`config.mk`:
```
export PLATFORM = ihp-sg13g2
export DESIGN_NAME = student_sample_reader
export DESIGN_NICKNAME = d
export VERILOG_FILES = /design/src/rtl/student_fir_pkg.sv /design/src/rtl/student_sample_reader.sv
export SDC_FILE = /design/constraint.sdc
export NUM_CORES = 1
export LEC_CHECK = 0
export ABC_AREA = 0
export BUFFER_PORTS_ARGS = -buffer_cell sg13g2_buf_2
export CAP_MARGIN = 0
export CORE_MARGIN = 20
export CORE_UTILIZATION = 45
export CTS_BUF_LIST = sg13g2_buf_16
export DETAILED_ROUTE_END_ITERATION = 8
export PLACE_DENSITY = 0.85
export SLEW_MARGIN = 0
export SYNTH_ARGS = -nofsm -noshare
export SYNTH_HDL_FRONTEND = slang
export SYNTH_SLANG_ARGS = --single-unit
```
`constraint.sdc`:
```
create_clock -name clk_i -period 1.45 [get_ports clk_i]
set_clock_uncertainty 0.15 [all_clocks]
set_input_delay 0.0725 -clock clk_i [delete_from_list [all_inputs] [get_ports clk_i]]
set_output_delay 0.0725 -clock clk_i [all_outputs]
set_load 0.02 [all_outputs]
```
`src/rtl/student_fir_pkg.sv`:
```
// Shared types and default widths for the FIR slice sample path.
package student_fir_pkg;

    localparam int SAMPLE_ADDR_W = 10;
    localparam int SAMPLE_DATA_W = 16;

    typedef enum logic [1:0] {
        ST_CLEAR = 2'd0,
        ST_IDLE  = 2'd1,
        ST_READ  = 2'd2,
        ST_DRAIN = 2'd3
    } sample_rd_state_e;

endpackage

```
`src/rtl/student_sample_reader.sv`:
```
// Ring-buffer controller: writes each sample to the sample RAM, then streams the newest NumTaps back newest-first.
// Optional STUDENT_SAMPLE_CLEAR_EN zero-fills the whole ring after reset before accepting samples.
module student_sample_reader
    import student_fir_pkg::*;
#(
    parameter int AddrWidth = SAMPLE_ADDR_W,
    parameter int DataSize  = SAMPLE_DATA_W,
    parameter int NumTaps   = 64
) (
    input  logic                 clk_i,
    input  logic                 rst_i,
    input  logic                 sample_valid_i,
    output logic                 sample_ready_o,
    input  logic [DataSize-1:0]  sample_i,
    output logic                 ram_ena_o,
    output logic                 ram_wea_o,
    output logic [AddrWidth-1:0] ram_addra_o,
    output logic [DataSize-1:0]  ram_dia_o,
    output logic                 ram_enb_o,
    output logic [AddrWidth-1:0] ram_addrb_o,
    input  logic [DataSize-1:0]  ram_dob_i,
    output logic                 tap_valid_o,
    output logic [AddrWidth-1:0] tap_idx_o,
    output logic                 tap_last_o,
    output logic [DataSize-1:0]  tap_data_o,
    output logic                 busy_o
);

    localparam logic [AddrWidth-1:0] LastK   = AddrWidth'(NumTaps - 1);
    localparam logic [AddrWidth-1:0] AddrMax = '1;

    if (NumTaps < 1 || NumTaps > (1 << AddrWidth)) begin : g_bad_num_taps
        $error("NumTaps must lie in 1 .. 2**AddrWidth");
    end

    sample_rd_state_e state_q, state_d;
    logic [AddrWidth-1:0] wr_ptr_q, wr_ptr_d;
    logic [AddrWidth-1:0] base_q, base_d;
    logic [AddrWidth-1:0] k_q, k_d;

    logic                 ready_c;
    logic                 ena_c;
    logic [AddrWidth-1:0] addra_c;
    logic [DataSize-1:0]  dia_c;
    logic                 rd_issue_c;
    logic [AddrWidth-1:0] addrb_c;

    logic                 tap_valid_p1;
    logic                 tap_last_p1;
    logic [AddrWidth-1:0] tap_idx_p1;

    always_comb begin
        state_d    = state_q;
        wr_ptr_d   = wr_ptr_q;
        base_d     = base_q;
        k_d        = k_q;
        ready_c    = 1'b0;
        ena_c      = 1'b0;
        addra_c    = wr_ptr_q;
        dia_c      = '0;
        rd_issue_c = 1'b0;
        addrb_c    = base_q - k_q;

        case (state_q)
`ifdef STUDENT_SAMPLE_CLEAR_EN
            // The write pointer doubles as the clear address and wraps back to 0 on exit.
            ST_CLEAR: begin
                ena_c    = 1'b1;
                wr_ptr_d = wr_ptr_q + 1'b1;
                if (wr_ptr_q == AddrMax) begin
                    state_d = ST_IDLE;
                end
            end
`endif
            ST_IDLE: begin
                ready_c = 1'b1;
                if (sample_valid_i) begin
                    ena_c    = 1'b1;
                    dia_c    = sample_i;
                    base_d   = wr_ptr_q;
                    wr_ptr_d = wr_ptr_q + 1'b1;
                    k_d      = '0;
                    state_d  = ST_READ;
                end
            end
            ST_READ: begin
                rd_issue_c = 1'b1;
                k_d        = k_q + 1'b1;
                if (k_q == LastK) begin
                    state_d = ST_DRAIN;
                end
            end
            ST_DRAIN: begin
                state_d = ST_IDLE;
            end
            default: begin
                state_d = ST_IDLE;
            end
        endcase
    end

    // p0 -> p1: tap sideband registered so it lines up with the RAM read data
    always_ff @(posedge clk_i) begin
        if (rst_i) begin
`ifdef STUDENT_SAMPLE_CLEAR_EN
            state_q <= ST_CLEAR;
`else
            state_q <= ST_IDLE;
`endif
            wr_ptr_q     <= '0;
            base_q       <= '0;
            k_q          <= '0;
            tap_valid_p1 <= 1'b0;
            tap_last_p1  <= 1'b0;
            tap_idx_p1   <= '0;
        end else begin
            state_q      <= state_d;
            wr_ptr_q     <= wr_ptr_d;
            base_q       <= base_d;
            k_q          <= k_d;
            tap_valid_p1 <= rd_issue_c;
            tap_last_p1  <= rd_issue_c && (k_q == LastK);
            tap_idx_p1   <= k_q;
        end
    end

    // Combinational outputs are forced low while reset is asserted.
    assign sample_ready_o = ready_c && !rst_i;
    assign ram_ena_o      = ena_c && !rst_i;
    assign ram_wea_o      = ram_ena_o;
    assign ram_addra_o    = rst_i ? '0 : addra_c;
    assign ram_dia_o      = rst_i ? '0 : dia_c;
    assign ram_enb_o      = rd_issue_c && !rst_i;
    assign ram_addrb_o    = rst_i ? '0 : addrb_c;
    assign busy_o         = (state_q != ST_IDLE) && !rst_i;

    assign tap_valid_o = tap_valid_p1;
    assign tap_idx_o   = tap_idx_p1;
    assign tap_last_o  = tap_last_p1;
    assign tap_data_o  = ram_dob_i;

endmodule

```
==> flow_summary.toml, run 1 <==
[sta]
setup_ws_ns = -0.113
period_minus_slack_ns = 1.56
rsz0062_at_grt = "true"
finalSetupViolations = 9
finalCritPeriodShare_pct = 108
worst_slew_pin_slew_ns = 0.292
hold_viol = 0
report.final.slew_viol_count = 0
drv_fanout = 0
relSlewSlack_pct = 88.4
max_freq_mhz = 640
fin_tns_setup_ns = -0.703

[route]
vias_per_cell = 5.38
dr.first_iter.drc_count = 157
drt_wl_total_um = 11100
postRouteAntennaNets = 0
num_vias = 2606
firstDrtPassIters = 4
post_drt_wl_per_cell_um = 22.9
drc = 0

[floorplan]
die_w_um = 144
tap_cells = 0
coreArea_um2 = 10200
io_pins = 104
die-area_um2 = 20700
initial_utilization_pct = 47.7
rows = 26
die_y_um = 144

[global_route]
grt_max_degree = 9
antenna_found_initial = 0
grt.total_usage_pct = 7.29
grt_pass1_wl_um = 16800
grt_pass1_vias = 2557
overflow = 0

[worst_setup_path]
critPathKind = "flop to output pin"
cp_data_required_time_ns = 1.23
worstPathArrival_ns = 1.34
cpMaxStageDelayCell = "mux2_1"
worst-r2r-cell-count = 7
path_max_fanout = 5
path_cells = "buf_1 > nor2b_1 > inv_1 > nand3b_1 > buf_2 > a22oi_1 > o21ai_1 > mux2_1 > buf_8"
cpPeakStageDelay_ns = 0.20
crit_path_end_kind = "output pin"
startpoint_type = "flop"

[finish]
layout.cells.non_filler = 484
syn_to_final_growth_pct = 35.8
nFillCells = 530
multiInputGateArea_um2 = 2290
regArea_um2 = 2170
drive_gt1_share_pct = 22.5
nNetsFinal = 517
diodes = 0

[synthesis]
synth_top_area_cell = "dfrbpq_1"
yosysTopAreaCellShare_pct = 44.4
synthTopCellsByArea = "dfrbpq_1 (44%), nor2_1 (6.1%), a21oi_1 (5.0%)"
yosysSeqAreaShare_pct = 44.4
yosys_warnings = 1
synth_seq_cells = 44
syn-cell-area_um2 = 4860
syn_inst = 326
yosysUniqueCellTypes = 33
synth.avg_cell_area_um2 = 14.9
synthFlopType = "dfrbpq_1"
synth.most_common_cell = "dfrbpq_1"
synthTopCellsByCount = "dfrbpq_1 (44), nor2_1 (41), nand2_1 (31)"

[flow_run]
drv_cap = 0

[power]
leakage_uw = 0.267
p_clk_share_pct = 40.3
power.internal_uw = 2670
powerDensity_nw_per_um2 = 485
p_seq_share_pct = 52.2
p_switching_uw = 525
ir_drop_v = 0.00721
p_sw_share_pct = 16.4
p_comb_share_pct = 7.5

[placement]
place_congestion = 0.484
place_inst = 441
pre_cts_ws_ns = -0.0300
hpwlAfterDp_um = 7900
port-buffer-count = 71

[clocking]
cts_root_buf = "buf_16"
clock_latency_ns = 0.16
clkTransAtPathRegs_ns = 0.02
cts_tree = "done"
cts_buffers = 9
cts.sinks = 44
clk_path_buf_depth = 2
cts_max_level = 3

[worst_hold_path]
whs_path_depth = 3
min_path_type = "primary input to flop"

[run_status]
status = "finished, violations left"
violations = "negative setup slack"
worst max-delay path, delay by kind of cell, from the launching register on:
kind	cells	cell delay, ns
compound gates	2	0.18
buf+inv	4	0.37
flops	1	0.18
simple gates	2	0.25
mux	1	0.20
cell families after synthesis:
kind of cell | after synthesis | share of synthesized area (%)
buf+inv | 48 | 9.23
flops | 44 | 44.4
xor+xnor | 22 | 6.57
other cells | 1 | 0.149
simple gates | 160 | 28.9
compound gates | 47 | 9.30
mux | 4 | 1.49
registers in the layout (all words and copies together), names as in the netlist:
signal	count
addra_c	10
base_q	10
k_q	10
tap_idx_o	10
state_q	2
tap_last_o	1
tap_valid_o	1
final timing paths:
kind,slack [ns],to,from
setup / recovery,-0.11,ram_addrb_o[6],base_q[2]$_SDFFE_PP0P_
hold / removal,0.05,k_q[8]$_SDFFE_PP0P_,rst_i
setup reg to reg,-0.08,k_q[9]$_SDFFE_PP0P_,k_q[1]$_SDFFE_PP0P_
hold reg to reg,0.16,base_q[2]$_SDFFE_PP0P_,addra_c[2]$_SDFFE_PP0P_
stage by stage:
step                      power (µW)  util (%)  hold slack [ns]  instance area [µm²]
after floorplan                 1820         -           0.0864                 5170
after CTS                       3210      64.8           0.0288                 6600
after detailed placement        1870      56.0         -0.00492                 5700
final                           3200      64.7           0.0467                 6600
after global routing            3280      64.7           0.0568                 6600
after global placement          1860      56.0         -0.00492                 5700
power groups by stage:
stage	sequential (µW)	clock [µW]	combinational, µW
global placement	1680	0	180
floorplan	1680	0	141
detailed placement	1680	0	185
CTS	1670	1300	237
global route	1670	1350	263
finish	1670	1290	241
layout by cell type (no fill, tap or decap), types with 9 or more instances in the layout:
| cell | synthesis | final |
|---|---|---|
| dlygate4sd3_1 | 0 | 16 |
| inv_1 | 10 | 14 |
| a21oi_1 | 27 | 24 |
| xnor2_1 | 13 | 13 |
| xor2_1 | 9 | 9 |
| nor2b_1 | 24 | 22 |
| and2_1 | 18 | 18 |
| o21ai_1 | 12 | 12 |
| nor2_1 | 41 | 39 |
| dfrbpq_1 | 44 | 37 |
| tiehi | 1 | 44 |
| buf_1 | 28 | 45 |
| buf_2 | 0 | 77 |
| nand2_1 | 31 | 31 |
| buf_16 | 0 | 9 |
cell type report:
| cell class | count | area share (%) |
|---|---|---|
| clock buffer | 9 | 6.19 |
| multi-input combinational | 233 | 34.7 |
| inverter | 10 | 0.825 |
| sequential | 44 | 32.9 |
| clock inverter | 4 | 0.330 |
| tie | 44 | 4.84 |
| timing repair buffer | 140 | 20.2 |
per-layer routing:
layer   wire length, µm  track usage (%)  vias to the layer above  share of wire (%)
Metal2             6490             21.0                     1123                 58
Metal4              665            0.365                        4                6.0
Metal3             3880             9.22                      122                 35
Metal1                -                -                     1357                  -
Metal5               54           0.0355                        -               0.49
what timing repair did:
| action | 4_1_cts | 5_1_grt |
|---|---|---|
| pin swaps | 11 | 8 |
| endpoints found under the setup margin | 22 | 27 |
| hold buffers | 16 | 0 |
| resized for setup | 18 | 8 |
| setup buffers | 18 | 1 |
| hold endpoints to repair | 16 | 0 |
(Power assumes the default switching activity.)
==> inputs of run 2 (changes only) <==
Settings changed: REMOVE_ABC_BUFFERS from default to 1.
==> run 2 against run 1 <==
Net effect: the run still ends with negative setup slack unresolved; cell count decreased by 1.4%; maximum frequency shrank 2.4%; first-iteration DRC count shrank 1.9%; critical endpoint unchanged; largest cell class unchanged; largest power group unchanged.
==> flow_summary.toml, run 2 (synthesis gave the netlist of run 1 again) <==
[finish]
nNetsFinal = 510
fin_util_pct = 64.3
drive_gt1_share_pct = 21.0
nFillCells = 519
layout.cells.non_filler = 477
diodes = 0
multiInputGateArea_um2 = 2260
syn_to_final_growth_pct = 35.0
final_cell_mix = "buf_2 (74), tiehi (44), dfrbpq_1 (42)"
final_common_cell = "buf_2"
design_area_um2 = 6560
regArea_um2 = 2160

[placement]
place_congestion = 0.644
hpwlAfterDp_um = 8090
place_area_um2 = 5670
place_inst = 435
port-buffer-count = 71

[global_route]
grtUsagemetal3_pct = 10.5
grt_max_degree = 9
grt.busiest_layer = "Metal2"
grt_use_metal4_pct = 0.137
grt_pass1_vias = 2465
antenna_found_initial = 0
overflow = 0
grt.total_usage_pct = 7.40
grt_pass1_wl_um = 16600
grt.metal2_usage_pct = 20.1

[worst_setup_path]
startpoint_type = "flop"
crit_path_end_kind = "output pin"
worstPathArrival_ns = 1.38
critPathKind = "flop to output pin"
cp_data_required_time_ns = 1.23
path_max_fanout = 5

[floorplan]
tap_cells = 0
die_w_um = 144
initial_utilization_pct = 47.7
die_y_um = 144
coreArea_um2 = 10200
die-area_um2 = 20700
io_pins = 104
rows = 26

[sta]
drv_fanout = 0
period_minus_slack_ns = 1.60
hold_viol = 0
finalCritPeriodShare_pct = 110
finalSetupViolations = 7
max_freq_mhz = 624
rsz0062_at_grt = "true"
report.final.slew_viol_count = 0
setup_ws_ns = -0.152
worst_slew_pin_slew_ns = 0.270
relSlewSlack_pct = 89.2

[power]
p_clk_share_pct = 40.1
ir_drop_v = 0.00475
p_sw_share_pct = 16.2
p_seq_share_pct = 52.3
leakage_uw = 0.271
powerDensity_nw_per_um2 = 487
power.internal_uw = 2670
p_switching_uw = 518
p_comb_share_pct = 7.6
total_power_uw = 3190

[flow_run]
drv_cap = 0

[route]
postRouteAntennaNets = 0
firstDrtPassIters = 4
num_vias = 2528
dr.first_iter.drc_count = 154
post_drt_wl_per_cell_um = 23.5
drc = 0
vias_per_cell = 5.30
drt_wl_total_um = 11200

[clocking]
clk_path_buf_depth = 2
cts.sinks = 44
clock_latency_ns = 0.16
cts_max_level = 3
cts_tree = "done"
cts_buffers = 9
cts_root_buf = "buf_16"
clkTransAtPathRegs_ns = 0.02

[worst_hold_path]
min_path_type = "primary input to flop"

[run_status]
violations = "negative setup slack"
status = "finished, violations left"
-- run 2: cell type report --
class                      count  share of cell area, %
clock buffer                   9                   6.23
clock inverter                 4                  0.332
inverter                      10                  0.830
multi-input combinational    233                   34.5
sequential                    44                   32.9
tie                           44                   4.87
timing repair buffer         133                   20.3
-- run 2: path summary, 6_finish.rpt --
path | from | end | slack, ns | depth (start not counted)
worst min-delay path | rst_i | tap_idx_o[2]$_SDFF_PP0_ | 0.08 | 3
worst max-delay path | k_q[1]$_SDFFE_PP0P_ | ram_addrb_o[6] | -0.15 | 9
worst min register to register | base_q[9]$_SDFFE_PP0P_ | base_q[9]$_SDFFE_PP0P_ | 0.16 | 2
worst max register to register | k_q[1]$_SDFFE_PP0P_ | k_q[9]$_SDFFE_PP0P_ | 0.05 | 7
-- run 2: power groups by stage --
stage               registers [µW]  logic (µW)  clock network (µW)
floorplan                     1680        93.7                   0
global placement              1680         178                   0
detailed placement            1680         182                   0
CTS                           1670         234                1300
global route                  1670         261                1330
finish                        1670         241                1280
-- run 2: through the flow --
stage | hold WS [ns] | TNS (ns) | worst slack, ns
CTS | 0.0775 | -0.786 | -0.176
floorplan | -0.0276 | -6.11 | -0.357
global placement | -0.00447 | 0 | 0.0371
detailed placement | -0.00447 | 0 | 0.000327
global route | 0.0865 | -1.18 | -0.214
finish | 0.0780 | -0.624 | -0.152
-- run 2: worst max-delay path, stage by stage, from the launching register on --
cell and delay, ns:
dfrbpq_2 0.19, nand2b_1 0.10, a221oi_1 0.17, nand3b_1 0.12, buf_4 0.11, buf_8 0.08, a22oi_1 0.06, o21ai_1 0.12
mux2_1 0.20, buf_8 0.09
-- run 2: timing repair --
| item | in CTS | in global routing |
|---|---|---|
| endpoints found under the hold margin | 19 | 0 |
| pin swaps | 9 | 4 |
| resized for setup | 7 | 5 |
| hold buffers | 17 | 0 |
| endpoints found under the setup margin | 16 | 20 |
| cloned | 0 | 0 |
| setup buffers | 13 | 3 |
-- run 2: routing by layer --
layer   vias up  wire (µm)
Metal2     1122       6410
Metal4        0        307
Metal3       67       4500
Metal5        -          0
Metal1     1339          -
==> inputs of run 3 (changes only) <==
Settings changed: CORE_UTILIZATION 45 to 47, PLACE_DENSITY 0.85 to 0.88.
==> run 3 against run 2 <==
Net effect: the run still ends with negative setup slack unresolved; via count grew 2.8%; cell count grew 0.63%; largest cell class unchanged; wire length grew 3.6%; die area shrank 3.1%; maximum frequency shrank 3.3%; critical path type unchanged; register-to-register slack lost 0.03 ns; power grew 0.14%; first-iteration DRC count grew 21%; clock power is essentially flat; sequential power is essentially flat; core utilization grew 1.6 points; setup slack lost 0.055 ns.
==> flow_summary.toml, run 3 (synthesis gave the netlist of run 1 again) <==
[finish]
diodes = 0
nNetsFinal = 513
design_area_um2 = 6560
syn_to_final_growth_pct = 35.1
drive_gt1_share_pct = 21.5
final_cell_mix = "buf_2 (75), tiehi (44), buf_1 (42)"
final_common_cell = "buf_2"
layout.cells.non_filler = 480

[worst_hold_path]
min_path_type = "primary input to flop"
whs_path_depth = 3

[flow_run]
drv_cap = 0

[worst_setup_path]
cpMaxStageDelayCell = "nand3b_1"
cp_data_required_time_ns = 1.23
path_cells = "nor2b_2 > a221oi_1 > nand3b_1 > buf_2 > nand4_1 > and4_1 > mux2_1 > buf_8"
worstPathArrival_ns = 1.44
path_max_fanout = 4
startpoint_type = "flop"
critPathKind = "flop to output pin"
crit_path_end_kind = "output pin"
worst-r2r-cell-count = 8
cpPeakStageDelay_ns = 0.24

[global_route]
grt_max_degree = 9
grt_pass1_vias = 2513
overflow = 0
grt_pass1_wl_um = 17000
grt.total_usage_pct = 7.83
antenna_found_initial = 0

[sta]
worst_slew_pin_slew_ns = 0.302
drv_fanout = 0
finalSetupViolations = 6
finalCritPeriodShare_pct = 114
period_minus_slack_ns = 1.66
hold_viol = 0
setup_ws_ns = -0.208
report.final.slew_viol_count = 0
relSlewSlack_pct = 87.9
max_freq_mhz = 603
rsz0062_at_grt = "true"

[route]
wl_metal3_um = 4490
num_vias = 2599
drc = 0
postRouteAntennaNets = 0
vias_per_cell = 5.41
dr_wl_metal4_um = 577
dr.first_iter.drc_count = 186
post_drt_wl_per_cell_um = 24.2
drt_wl_total_um = 11600
wl_metal2_um = 6550
firstDrtPassIters = 4

[placement]
port-buffer-count = 71
hpwlAfterDp_um = 8150
place_inst = 440
place_congestion = 0.646
place_area_um2 = 5700

[floorplan]
rows = 26
die_w_um = 142
die-area_um2 = 20100
tap_cells = 0
initial_utilization_pct = 48.8
coreArea_um2 = 9950
die_y_um = 142
io_pins = 104

[clocking]
clkTransAtPathRegs_ns = 0.02
clk_path_buf_depth = 2
cts_root_buf = "buf_16"
cts.sinks = 44
cts_buffers = 9
cts_max_level = 3
cts_tree = "done"
clock_latency_ns = 0.16

[power]
p_sw_share_pct = 16.4
ir_drop_v = 0.00543
p_switching_uw = 524
leakage_uw = 0.262
p_seq_share_pct = 52.2
p_comb_share_pct = 7.6
total_power_uw = 3200
power.internal_uw = 2670
powerDensity_nw_per_um2 = 487
p_clk_share_pct = 40.2

[run_status]
status = "finished, violations left"
violations = "negative setup slack"
==> run 3: path summary, 6_finish.rpt <==
check	startpoint	to	slack (ns)
min	rst_i	tap_idx_o[9]$_SDFF_PP0_	0.08
min reg2reg	base_q[9]$_SDFFE_PP0P_	base_q[9]$_SDFFE_PP0P_	0.16
max reg2reg	k_q[0]$_SDFFE_PP0P_	k_q[9]$_SDFFE_PP0P_	0.02
max	k_q[0]$_SDFFE_PP0P_	ram_addrb_o[8]	-0.21
==> run 3: timing repair <==
item | CTS | global route
setup buffers | 6 | 5
hold buffers | 17 | 0
endpoints found under the hold margin | 17 | 0
gates resized for setup | 8 | 11
pin swaps | 9 | 7
endpoints found under the setup margin | 19 | 16
==> run 3: metrics by stage <==
step / worst slack [ns] / util (%) / hold WS [ns] / TNS, ns
after CTS: -0.164 / 65.2 / 0.0660 / -0.740
after floorplan: -0.357 / - / -0.0276 / -6.11
after global placement: 0.0499 / 57.3 / -0.00447 / 0
after global routing: -0.303 / 65.9 / 0.0917 / -1.47
final: -0.208 / 65.9 / 0.0776 / -0.787
after detailed placement: -0.0108 / 57.3 / -0.00447 / -0.0186
==> run 3: final cells by class <==
class / instances / area [µm²]
Multi-Input combinational cell: 233 / 2280
Clock inverter: 4 / 21.8
Clock buffer: 9 / 408
Timing Repair Buffer: 136 / 1310
Tie cell: 44 / 319
Inverter: 10 / 54.4
Fill cell: 475 / 3390
Sequential cell: 44 / 2160
==> run 3: routing by layer <==
layer | GRT usage [%] | vias up | share of wire (%)
Metal1 | - | 1353 | -
Metal2 | 21.6 | 1149 | 56
Metal3 | 10.8 | 97 | 39
Metal4 | 0.450 | 0 | 5.0
Metal5 | 0 | - | 0
==> run 3: worst max-delay path, delay by kind of cell, from the launching register on <==
family	cells	cell delay (ns)
AND/OR/NAND/NOR	4	0.57
buffers and inverters	2	0.23
multiplexers	1	0.19
flip-flops	1	0.18
AO/OA/AOI/OAI	1	0.10
==> run 3: power groups by stage <==
stage	Sequential (µW)	Combinational [µW]	Clock, µW
finish	1670	242	1280
global route	1670	261	1350
CTS	1670	235	1310
detailed placement	1680	184	0
global placement	1680	180	0
floorplan	1680	93.7	0
